File: config.mk
export PLATFORM = asap7
export DESIGN_NAME = metro_card_reader
export DESIGN_NICKNAME = d
export VERILOG_FILES = /design/src/rtl/metro_card_reader.sv
export SDC_FILE = /design/constraint.sdc
export NUM_CORES = 1
export LEC_CHECK = 0
export ABC_AREA = 1
export BUFFER_PORTS_ARGS = -buffer_cell BUFx2_ASAP7_75t_R
export CAP_MARGIN = 0
export CORE_UTILIZATION = 65
export CORNER = BC
export CTS_CLUSTER_SIZE = 28
export DETAILED_ROUTE_END_ITERATION = 10
export GPL_TIMING_DRIVEN = 0
export PLACE_DENSITY = 0.9
export SLEW_MARGIN = 15
export SYNTH_ARGS = -nofsm -noshare
export SYNTH_HDL_FRONTEND = slang
export SYNTH_SLANG_ARGS = --single-unit
export TNS_END_PERCENT = 30
File: constraint.sdc
# times in ps, capacitances in fF
create_clock -name clk -period 520 [get_ports clk]
set_input_delay 78 -clock clk [delete_from_list [all_inputs] [get_ports clk]]
set_output_delay 78 -clock clk [all_outputs]
set_load 3 [all_outputs]
File: src/rtl/metro_card_reader.sv
// -----------------------------------------------------------------------------
// metro_card_reader
//
// Front-end card reader for the metro turnstile. It receives a serial card
// frame, checks its start and even-parity bits, and presents the access code
// to the turnstile. The code is held on access_code with validate_code high
// until the turnstile acknowledges with open_access_door.
//
// If no acknowledge arrives within ACK_TIMEOUT cycles, the code is presented
// again after a one-cycle gap, up to MAX_RETRY more times. A bad frame, or
// running out of retries, gives a one-cycle reject pulse. After that the
// reader waits for the card to be removed.
//
// Frame (first bit on the wire first):
//   bit0          start bit, must be 1
//   bit1..CODE_W  access code, MSB first
//   last bit      even parity over the code bits
//
// Ports:
//   clk               system clock, rising edge
//   rset              asynchronous reset, active low
//   card_present      level, high while a card sits in the slot
//   card_bit          serial frame data, sampled when card_bit_valid = 1
//   card_bit_valid    one-cycle strobe per frame bit
//   open_access_door  acknowledge from the turnstile (level)
//   validate_code     high while a code is being presented
//   access_code       code under presentation, stable while validate_code = 1
//   reject            one-cycle pulse on bad frame or exhausted retries
//   busy              high in every state except IDLE
//   state_out         current state encoding (debug)
// -----------------------------------------------------------------------------
module metro_card_reader #(
  parameter int CODE_W      = 4,
  parameter int ACK_TIMEOUT = 8,
  parameter int MAX_RETRY   = 2
) (
  input  logic              clk,
  input  logic              rset,
  input  logic              card_present,
  input  logic              card_bit,
  input  logic              card_bit_valid,
  input  logic              open_access_door,
  output logic              validate_code,
  output logic [CODE_W-1:0] access_code,
  output logic              reject,
  output logic              busy,
  output logic [2:0]        state_out
);

  localparam int FRAME_W = CODE_W + 2;
  localparam int CNT_W   = $clog2(FRAME_W);

  localparam logic [2:0] S_IDLE     = 3'd0;
  localparam logic [2:0] S_RECV     = 3'd1;
  localparam logic [2:0] S_CHECK    = 3'd2;
  localparam logic [2:0] S_PRESENT  = 3'd3;
  localparam logic [2:0] S_GAP      = 3'd4;
  localparam logic [2:0] S_DONE     = 3'd5;
  localparam logic [2:0] S_REJECT   = 3'd6;
  localparam logic [2:0] S_WAIT_OUT = 3'd7;

  localparam logic [CNT_W-1:0] BIT_LAST  = CNT_W'(FRAME_W - 1);
  localparam logic [CNT_W-1:0] CNT_ONE   = CNT_W'(1);
  localparam logic [7:0]       TMO_LAST  = 8'(ACK_TIMEOUT - 1);
  localparam logic [7:0]       TMO_ONE   = 8'd1;
  localparam logic [2:0]       RETRY_LIM = 3'(MAX_RETRY);
  localparam logic [2:0]       RETRY_ONE = 3'd1;

  logic [2:0]         state_q,    state_d;
  logic [CNT_W-1:0]   bit_cnt_q,  bit_cnt_d;
  logic [FRAME_W-1:0] frame_q,    frame_d;
  logic [7:0]         tmo_q,      tmo_d;
  logic [2:0]         retry_q,    retry_d;
  logic [CODE_W-1:0]  code_q,     code_d;
  logic               validate_q, validate_d;
  logic               reject_q,   reject_d;
  logic               busy_q,     busy_d;

  // Frame fields. The shift register fills from the LSB, so the first bit
  // received (start) ends up at the MSB and the parity bit at bit 0.
  logic               frame_start;
  logic [CODE_W-1:0]  frame_code;
  logic               frame_parity;
  logic               frame_ok;

  assign frame_start  = frame_q[FRAME_W-1];
  assign frame_code   = frame_q[FRAME_W-2:1];
  assign frame_parity = frame_q[0];
  // Even parity: the XOR over the code bits and the parity bit must be 0.
  assign frame_ok     = frame_start & ~(^{frame_code, frame_parity});

  always_comb begin
    state_d   = state_q;
    bit_cnt_d = bit_cnt_q;
    frame_d   = frame_q;
    tmo_d     = tmo_q;
    retry_d   = retry_q;
    code_d    = code_q;

    case (state_q)
      S_IDLE: begin
        bit_cnt_d = '0;
        tmo_d     = '0;
        retry_d   = '0;
        if (card_present) begin
          state_d = S_RECV;
          // A strobe coincident with card insertion is the start bit.
          if (card_bit_valid) begin
            frame_d   = {{(FRAME_W-1){1'b0}}, card_bit};
            bit_cnt_d = CNT_ONE;
          end
        end
      end

      S_RECV: begin
        if (!card_present) begin
          state_d = S_IDLE;
        end else if (card_bit_valid) begin
          frame_d = {frame_q[FRAME_W-2:0], card_bit};
          if (bit_cnt_q == BIT_LAST) begin
            bit_cnt_d = '0;
            state_d   = S_CHECK;
          end else begin
            bit_cnt_d = bit_cnt_q + CNT_ONE;
          end
        end
      end

      S_CHECK: begin
        if (frame_ok) begin
          code_d  = frame_code;
          retry_d = '0;
          tmo_d   = '0;
          state_d = S_PRESENT;
        end else begin
          state_d = S_REJECT;
        end
      end

      S_PRESENT: begin
        // Card removal wins. After that, an acknowledge beats a timeout
        // that lands in the same cycle.
        if (!card_present) begin
          state_d = S_IDLE;
        end else if (open_access_door) begin
          tmo_d   = '0;
          state_d = S_DONE;
        end else if (tmo_q == TMO_LAST) begin
          tmo_d = '0;
          if (retry_q < RETRY_LIM) begin
            retry_d = retry_q + RETRY_ONE;
            state_d = S_GAP;
          end else begin
            state_d = S_REJECT;
          end
        end else begin
          tmo_d = tmo_q + TMO_ONE;
        end
      end

      S_GAP: begin
        // One cycle with validate low, so the turnstile sees a new rising edge.
        tmo_d = '0;
        if (!card_present) begin
          state_d = S_IDLE;
        end else begin
          state_d = S_PRESENT;
        end
      end

      S_DONE: begin
        if (!open_access_door) begin
          state_d = S_WAIT_OUT;
        end
      end

      S_REJECT: begin
        state_d = S_WAIT_OUT;
      end

      S_WAIT_OUT: begin
        // Frame strobes are ignored until the card has left the slot.
        if (!card_present) begin
          state_d = S_IDLE;
        end
      end

      default: begin
        state_d = S_IDLE;
      end
    endcase

    // The presented code is forgotten whenever the reader falls back to IDLE.
    if (state_d == S_IDLE) begin
      code_d    = '0;
      bit_cnt_d = '0;
      tmo_d     = '0;
      retry_d   = '0;
    end
  end

  // Outputs are decoded from the next state and registered. As a result,
  // validate_code is high from the first PRESENT cycle. Also, reject and
  // validate_code can never be high in the same cycle.
  always_comb begin
    validate_d = (state_d == S_PRESENT);
    reject_d   = (state_d == S_REJECT);
    busy_d     = (state_d != S_IDLE);
  end

  always_ff @(posedge clk or negedge rset) begin
    if (!rset) begin
      state_q    <= S_IDLE;
      bit_cnt_q  <= '0;
      frame_q    <= '0;
      tmo_q      <= '0;
      retry_q    <= '0;
      code_q     <= '0;
      validate_q <= 1'b0;
      reject_q   <= 1'b0;
      busy_q     <= 1'b0;
    end else begin
      state_q    <= state_d;
      bit_cnt_q  <= bit_cnt_d;
      frame_q    <= frame_d;
      tmo_q      <= tmo_d;
      retry_q    <= retry_d;
      code_q     <= code_d;
      validate_q <= validate_d;
      reject_q   <= reject_d;
      busy_q     <= busy_d;
    end
  end

  assign validate_code = validate_q;
  assign access_code   = code_q;
  assign reject        = reject_q;
  assign busy          = busy_q;
  assign state_out     = state_q;

endmodule

# Word level (Yosys, flattened, before mapping)
# Index checks and enable logic that the tools add are counted.
# word_totals
inputBits	6
output_inout_bits	10
register_bits	30
# classes
reduce_logical	16
order_cmp	1
n_mux	41
n_addsub	3
n_eq_ne	22
n_bitwise	2
# ops
operator	n
3-bit 2-to-1 mux	20
8-bit 2-to-1 mux	5
6-bit 2-to-1 mux	4
3-bit case mux with 8 select lines	1
8-bit case mux with 3 select lines	1
3-bit inequality test, second input constant	7
3-bit == test, second input constant	6
4-bit 2-to-1 mux	3
6-bit case mux with 2 select lines	1
3-bit by 2-bit == test with 1-bit output, second input constant	3
3-bit case mux with 3 select lines	1
8-bit by 1-bit adder with 8-bit output, second input constant	1
8-bit by 3-bit == test with 1-bit output, second input constant	1
2-bit inequality test, second input constant	4
4-bit nonzero test	2
3-bit by 1-bit adder with 3-bit output, second input constant	2
3-bit zero test	2
3-bit case mux with 2 select lines	1
3-bit AND reduction	2
6-bit AND reduction	1
2-bit nonzero test	3
3-bit nonzero test	2
5-bit AND reduction	1
5-bit parity	1
other kinds (8)	10

# Longest topological paths before layout
# Gate-level depths: netlist of run 1.
# depth
word_depth	9
mapped_depth	11

# Worst setup path after synthesis of run 1
# No wires, ideal clock.
# synth_path
path_type	input-to-reg
startpoint	in open_access_door
endpoint	reg code_q[0], in the netlist access_code[0]
arrival_time_ps	210.6
t_required_ps	504.7
path_stages	8
slack_ps	294.1
path_cell_list	INVx1 AND3x1 OAI21x1 NAND3x2 NOR2x2 NAND2x2 NAND2x2 OAI21x1
# synth_via
elab_chain_len	6
word_cells_on_any_way	9
classes_between	mux: 5; reduce/logical: 4
# synth_lines
item	line_no	source
start: declaration	42	input logic open_access_door,
3-bit 2-to-1 mux	145	end else if (open_access_door) begin
3-bit 2-to-1 mux	143	if (!card_present) begin
3-bit case mux with 8 select lines *	100	case (state_q)
named net state_d[1]	69	logic [2:0] state_q, state_d;
3-bit zero test *	194	if (state_d == S_IDLE) begin
2-bit nonzero test (no line)	--	
2-bit AND reduction (no line)	--	
end signal: assignment	228	code_q <= code_d;
end: declaration	74	logic [CODE_W-1:0] code_q, code_d;
# The timed path passes the listed nets; every way through them passes the cells marked *.
# A chain may end at the register's enable or synchronous reset.

# Final worst setup path of run 1
# layout_path
startpoint	reg state_q[0], in the netlist state_out[0]
endpoint	out state_out[0]
# layout_rtl
item	line_no	source
start: declaration	69	
start signal: assignment	223	state_q <= state_d;
end: declaration	47	output logic [2:0] state_out
# No word-level cell between the ends.

==> flow_summary.toml, run 1 <==
[status]
outcome = "finished, final reports clean"

[timing]
worst_pin_slew_ps = 91.81
relSlewSlack_pct = 71.31
post-route-period-util_pct = 46.57
finalHoldViolCount = 0
finalSetupTns_ps = 0
setup_violations = 0
rsz0062_at_grt = "no"
min_period_ps = 242.1
fin_skew_ps = 3.152
fmax_ghz = 4.130
fin_ws_ps = 277.9
slew_viol_final = 0

[synth]
syn_avg_cell_area_um2 = 0.1300
ys.flop_type = "DFFASRHQNx1"
yosysMostFrequentCell = "INVx1"
synthTopCellsByArea = "DFFASRHQNx1 39%, NAND2x1 8.3%, OAI21x1 7.1%"
netlist_instances = 226
netlist_top_cells_count = "34 x INVx1, 30 x DFFASRHQNx1, 28 x NAND2x1"
synth_area_um2 = 29.38
synth.ff_latch_count = 30
synth_cell_type_count = 25
yosysWarnings = 1
yosysSeqAreaShare_pct = 38.71
yosysTopAreaCellShare_pct = 38.71
async_flop_share_pct = 100.0
yosys.area.top_type = "DFFASRHQNx1"

[global_routing]
overflow = 0
grt_pass1_wl_um = 770
grt_max_degree = 31
grt_use_total_pct = 7.787
grt_pass1_vias = 1829

[clock_network]
numCtsBuffers = 5
hold_buffers = 0
clk_latency_ps = 37
cts_sinks = 30
cts_tree = "built"
path_clk_slew_ps = 21
clockBufferDepth = 2
cts_setup_buffers = 0
cts_resized = 0
root_buffer = "BUFx2"
htreeDepth = 2

[route]
wl_um = 445
firstDrtPassIters = 3
vias = 1973
route.detailed.drc = 0
viasPerCell = 6.052
drt_iter0_drc = 37
wl_per_cell_um = 1.365
drtAntennaViolNets = 0

[worst_setup_path]
worst_r2r_startpoint = "state_out[0]"
cpPeakStageDelay_ps = 62
crit_family = "buffers and inverters"
cp.depth = 3
critPathMostFrequentCell = "BUFx2"
arrival_ps = 164
critPathKind = "register to output port"
cp-start-kind = "register"
cp-end-kind = "output port"
cpMaxStageDelayCell = "DFFASRHQNx1"
cp_cell_sequence = "INVx2, BUFx2, BUFx2"
rr_worst_depth = 9
worstPathRequired_ps = 442
critPathBufInv = 3
r2r-end = "access_code[2]"
regToRegSetupSlack_ps = 280
cp_max_fo = 10

[final_layout]
drive_gt1_share_pct = 25.18
diodes = 0
final_nets = 283
num-fill-cells = 227
area_growth_pct = 15.68

[placed_design]
io_buffers = 15
dp_hpwl_um = 351.7
gp_congestion = 0.5164
pre_cts_slack_ps = 266.7

[hold_path]
worstHoldPathCells = 1
hold_path.class = "register to register"
min_from = "access_code[1]"
hold_path_end = "access_code[1]"

[job]
maxCapViolCount = 0

[floorplanning]
dieHeight_um = 8.722
die_w_um = 8.722
coreArea_um2 = 43.39
rows = 24
die_area_um2 = 76.07
ios = 16
start_util_pct = 67.71

[power]
leakage_nw = 16.96
power_density_nw_per_um2 = 12550
vdd_drop_max_mv = 3.143
==> stage by stage <==
stage               hold WS [ps]  util, %  std cells  power [W]  cell area (um2)
global route               39.26    78.33        326  0.0004435            33.99
floorplan                  36.95        -        255  0.0003304            30.65
finish                     38.20    78.33        326  0.0004265            33.99
CTS                        38.32    78.33        326  0.0004269            33.99
detailed placement         38.27    76.38        318  0.0003619            33.14
global placement           37.98    76.38        318  0.0003601            33.14
==> logic make-up after synthesis <==
family          synth area share, %
simple gates                  30.42
xor+xnor                      4.417
buf+inv                       7.047
compound gates                19.26
flops                         38.71
other cells                  0.1489
==> area by class of cell <==
class	instances	area (um2)	share of cell area [%]
tie cells	30	1.312	3.861
inverters	41	1.910	5.620
clock buffers	8	0.8456	2.488
multi-input cells	152	15.89	46.76
well taps	48	1.400	4.118
plain buffers	2	0.1604	0.4719
repair buffers	15	1.094	3.218
flip-flops and latches	30	11.37	33.46
==> worst max path at each step <==
stage / start / slack (ps) / end
2_1_floorplan: open_access_door / 294 / access_code[0]
3_3_place_gp: open_access_door / 269 / access_code[2]
3_5_place_dp: open_access_door / 267 / access_code[2]
4_1_cts: state_out[0] / 279 / state_out[0]
5_1_grt: frame_q[2] / 270 / access_code[3]
6_report: state_out[0] / 278 / state_out[0]
==> power by group <==
group / switching (W) / internal [W] / total [W]
combinational: 0.000170 / 0.0000876 / 0.000258
clock: 0.0000292 / 0.0000368 / 0.0000660
sequential: 0.0000212 / 0.0000816 / 0.000103
==> placed cells by master (no fill, tap or decap) <==
cell type / instances
INVx2: 6
BUFx8: 1
NAND3x1: 1
OA211x2: 2
XNOR2x2: 4
INVx1: 34
OA21x2: 10
XOR2x2: 3
TIEHIx1: 30
OR5x1: 3
NAND2x1: 28
AND2x2: 8
BUFx3: 1
AO21x1: 13
NOR2x1: 21
AND3x1: 17
AOI21x1: 10
BUFx12: 1
DFFASRHQNx1: 30
INVx3: 1
OR4x1: 2
BUFx2: 22
NOR2x2: 5
XOR2x1: 1
NAND2x2: 5
NAND3x2: 1
OAI21x1: 18
==> state kept, by name, indices dropped and copies added, names as in the netlist <==
| signal | flops |
|---|---|
| tmo_q | 8 |
| frame_q | 6 |
| access_code | 4 |
| bit_cnt_q | 3 |
| retry_q | 3 |
| state_out | 3 |
| busy | 1 |
| reject | 1 |
| validate_code | 1 |
==> worst reg2reg max path: cells and delay by family (launching register included) <==
family / cells / stage delay, ps
flops: 1 / 62
compound gates: 3 / 52
simple gates: 5 / 96
buf+inv: 1 / 18
==> metal layers <==
| layer | GRT usage, % | wire, um | vias up |
|---|---|---|---|
| M1 | - | - | 791 |
| M2 | 18.02 | 166 | 1081 |
| M3 | 14.97 | 221 | 89 |
| M4 | 2.681 | 44 | 12 |
| M5 | 2.469 | 12 | 0 |
| M6 | 0 | 0 | 0 |
| M7 | 0 | 0 | - |
(Power assumes the default switching activity.)
==> inputs of run 2 (changes only) <==
Settings changed: CORE_UTILIZATION 65 to 60, PLACE_DENSITY 0.9 to 0.84.
Clock period 520 ps to 250 ps, I/O delays scaled along.
==> flow_summary.toml, run 2 (synthesized netlist as in run 1, its figures left out) <==
[floorplanning]
coreArea_um2 = 47.02
start_util_pct = 62.48
die_area_um2 = 80.95
die_w_um = 8.997
ios = 16
dieHeight_um = 8.997
rows = 25

[placed_design]
placed_cell_area_um2 = 33.20
dp_cells = 320
dp_hpwl_um = 357.5
gp_congestion = 0.5059
io_buffers = 15

[final_layout]
largest_register = "tmo_q"
drive_gt1_share_pct = 25.18
design_area_um2 = 33.90
largest_reg_flops = 8
area_growth_pct = 15.38
final_cells = 328
diodes = 0
mostFrequentLayoutCells = "34 x INVx1, 30 x DFFASRHQNx1, 30 x TIEHIx1"
final_common_cell = "INVx1"
final_nets = 284

[clock_network]
path_clk_slew_ps = 21
clockBufferDepth = 2
cts_resized = 0
root_buffer = "BUFx2"
htreeDepth = 2
numCtsBuffers = 5
cts_tree = "built"
cts_sinks = 30
clk_latency_ps = 37

[worst_setup_path]
cpPeakStageDelay_ps = 61
critPathKind = "register to register"
cp-end-kind = "register"
r2r-end = "access_code[2]"
cp.depth = 9
worstPathRequired_ps = 273
cp_max_fo = 10
arrival_ps = 266
rr_worst_depth = 9
cp-start-kind = "register"
regToRegSetupSlack_ps = 7
cp_cell_sequence = "INVx2, NAND2x2, AO21x1, AO21x1, NAND3x2, NOR2x2, NAND2x2, NAND2x2, OAI21x1"
crit_family = "simple AND/OR/NAND/NOR gates"
critPathMostFrequentCell = "NAND2x2"
critPathBufInv = 1
cpMaxStageDelayCell = "DFFASRHQNx1"
worst_r2r_startpoint = "state_out[0]"

[power]
intPower_w = 0.0004010
p_clk_share_pct = 12.6
pwr-share-comb_pct = 62.7
p_sw_w = 0.0004581
power_density_nw_per_um2 = 25340
p_sw_share_pct = 53.32
leakage_nw = 16.89
p_seq_share_pct = 24.7
vdd_drop_max_mv = 6.059

[timing]
fin_skew_ps = 2.872
finalHoldViolCount = 0
setup_violations = 0
worst_pin_slew_ps = 97.02
post-route-period-util_pct = 97.24
relSlewSlack_pct = 69.68
slew_viol_final = 0
rsz0062_at_grt = "no"
finalSetupTns_ps = 0
fmax_ghz = 4.113
min_period_ps = 243.1

[global_routing]
overflow = 0
grt_use_total_pct = 7.965
grt_max_degree = 31
grt_pass1_wl_um = 795
grt_pass1_vias = 1839

[hold_path]
hold_path.class = "primary input to asynchronous set/reset pin"

[route]
wl_per_cell_um = 1.402
drt_iter0_drc = 8
firstDrtPassIters = 2
viasPerCell = 5.872
wl_um = 460
vias = 1926
route.detailed.drc = 0
drtAntennaViolNets = 0

[job]
maxCapViolCount = 0

[status]
outcome = "finished, final reports clean"
==> run 2: metrics by stage <==
step	total power (W)	hold WS [ps]	setup slack [ps]	util, %
6_report	0.0008591	12.12	6.897	72.09
5_1_grt	0.0008955	14.98	0.3649	72.09
4_1_cts	0.0008602	14.03	10.56	71.91
3_5_place_dp	0.0007532	38.26	13.46	70.60
3_3_place_gp	0.0007500	38.00	14.61	70.60
2_1_floorplan	0.0006872	20.60	27.78	-
==> run 2: repair_timing <==
action | in CTS | in global routing
setup endpoints to repair | 0 | 1
hold buffers | 0 | 0
setup buffers | 0 | 1
==> run 2: layout make-up <==
type,count,area (um2)
clock inverters,1,0.07290
flip-flops and latches,30,11.37
plain buffers,2,0.1604
multi-input cells,152,15.89
repair buffers,16,1.181
inverters,41,1.910
clock buffers,6,0.5395
tie cells,30,1.312
well taps,50,1.458
fillers,256,13.12
==> run 2: how the worst max path moves through the flow <==
| stage | start | endpoint | slack [ps] |
|---|---|---|---|
| after floorplan | state_out[1] | access_code[0] | 28 |
| after global placement | frame_q[2] | access_code[3] | 15 |
| after detailed placement | frame_q[2] | access_code[3] | 13 |
| after CTS | state_out[0] | access_code[3] | 11 |
| after global routing | tmo_q[0] | bit_cnt_q[1] | 0.4 |
| final | state_out[0] | access_code[2] | 7 |
==> run 2: per-layer routing <==
metal	global-route usage [%]	wire, um	share of wire [%]	vias up
M6	0	0	0	0
M5	2.253	10	2.2	0
M2	17.17	169	37	1044
M3	16.33	238	52	78
M1	-	-	-	790
M7	0	0	0	-
M4	3.043	41	8.9	14
==> run 2: power by group through the flow <==
stage,Clock (W),Combinational (W),Sequential (W)
after floorplan,0,0.000474,0.000213
after global placement,0,0.000534,0.000216
after detailed placement,0,0.000536,0.000217
after CTS,0.000110,0.000538,0.000213
after global routing,0.000115,0.000566,0.000214
final,0.000108,0.000539,0.000212
==> inputs of run 3 (changes only) <==
Settings changed: CELL_PAD_IN_SITES_DETAIL_PLACEMENT set to 1, CELL_PAD_IN_SITES_GLOBAL_PLACEMENT set to 2, CORE_UTILIZATION 60 to 40.
==> flow_summary.toml, run 3 (synthesized netlist as in run 1, its figures left out) <==
[status]
outcome = "finished, final reports clean"

[final_layout]
mostFrequentLayoutCells = "34 x INVx1, 30 x DFFASRHQNx1, 30 x TIEHIx1"
final_nets = 289
final_common_cell = "INVx1"
diodes = 0
area_growth_pct = 18.86
final_cells = 346
largest_register = "tmo_q"
drive_gt1_share_pct = 26.41
largest_reg_flops = 8

[floorplanning]
die_w_um = 10.57
rows = 31
die_area_um2 = 111.7
start_util_pct = 41.14
ios = 16
coreArea_um2 = 71.41
dieHeight_um = 10.57

[clock_network]
root_buffer = "BUFx2"
cts_resized = 0
cts_setup_buffers = 0
cts_tree = "built"
path_clk_slew_ps = 21
clockBufferDepth = 2
numCtsBuffers = 5
cts_sinks = 30
hold_buffers = 0
clk_latency_ps = 37
htreeDepth = 2

[job]
maxCapViolCount = 0

[timing]
fin_skew_ps = 2.836
finalSetupTns_ps = 0
finalHoldViolCount = 0
min_period_ps = 241.2
worst_pin_slew_ps = 102.4
setup_violations = 0
fmax_ghz = 4.145
relSlewSlack_pct = 68.01
slew_viol_final = 0
post-route-period-util_pct = 96.49

[placed_design]
dp_cells = 332
gp_congestion = 0.5063
dp_hpwl_um = 410.6
io_buffers = 15

[power]
power_density_nw_per_um2 = 26350
p_seq_share_pct = 22.7
pwr-share-comb_pct = 62.0
vdd_drop_max_mv = 5.358
intPower_w = 0.0004428
p_sw_share_pct = 51.88
leakage_nw = 17.58
p_sw_w = 0.0004774
p_clk_share_pct = 15.3

[route]
drt_iter0_drc = 14
viasPerCell = 5.795
drtAntennaViolNets = 0
firstDrtPassIters = 4
route.detailed.drc = 0
vias = 2005
wl_per_cell_um = 1.564
wl_um = 541

[global_routing]
grt_use_total_pct = 6.329
grt_max_degree = 31
grt_pass1_vias = 1961
grt_pass1_wl_um = 902
overflow = 0

[worst_setup_path]
cp_max_fo = 5
regToRegSetupSlack_ps = 9
arrival_ps = 265
cp-end-kind = "register"
critPathKind = "register to register"
worstPathRequired_ps = 274
cp-start-kind = "register"

[hold_path]
hold_path.class = "primary input to asynchronous set/reset pin"
-- run 3: final timing paths --
path,startpoint,end,cells after the start
hold / removal,rset,tmo_q[2],1
setup reg to reg,tmo_q[1],access_code[0],10
hold reg to reg,access_code[1],access_code[1],1
max in group asynchronous,rset,reject,1
setup / recovery,tmo_q[1],access_code[0],10
min in group clk,card_bit,frame_q[0],3
-- run 3: area by class of cell --
| type | instances | area (um2) |
|---|---|---|
| buffer | 2 | 0.1604 |
| clock buffer | 8 | 0.8456 |
| fill | 527 | 36.49 |
| inverter | 41 | 1.910 |
| multi-input combinational | 153 | 15.98 |
| sequential | 30 | 11.37 |
| tap | 62 | 1.808 |
| tie | 30 | 1.312 |
| timing repair buffer | 20 | 1.531 |
-- run 3: per-layer routing --
layer  wire (um)  global-route usage [%]
M5             8                   1.444
M2           237                   15.38
M4            31                   2.081
M7             0                       0
M6             0                       0
M3           263                   12.00
-- run 3: power by group through the flow --
stage	registers (W)	clock network, W	logic (W)
after global routing	0.000212	0.000148	0.000604
after floorplan	0.000213	0	0.000474
after global placement	0.000218	0	0.000542
after detailed placement	0.000218	0	0.000544
after CTS	0.000214	0.000143	0.000546
final	0.000209	0.000140	0.000571
-- run 3: worst max-delay path, stage by stage (launching register included) --
cell	delay (ps)
DFFASRHQNx1	58
NOR2x2	17
INVx2	13
NOR2x2	12
NAND2x1	17
OAI21x1	14
NAND3x2	20
NOR2x2	19
NAND2x2	25
NAND2x2	16
OAI21x1	11
-- run 3: per-stage QoR --
stage	util (%)	power, W	hold WS (ps)	cell area (um2)	setup slack [ps]
floorplan	-	0.0006872	20.60	30.65	27.78
global placement	46.98	0.0007597	38.10	33.55	11.23
detailed placement	46.98	0.0007626	38.28	33.55	9.700
CTS	48.16	0.0009026	13.56	34.39	6.510
global route	48.90	0.0009639	14.01	34.92	-0.9092
finish	48.90	0.0009203	13.58	34.92	8.768
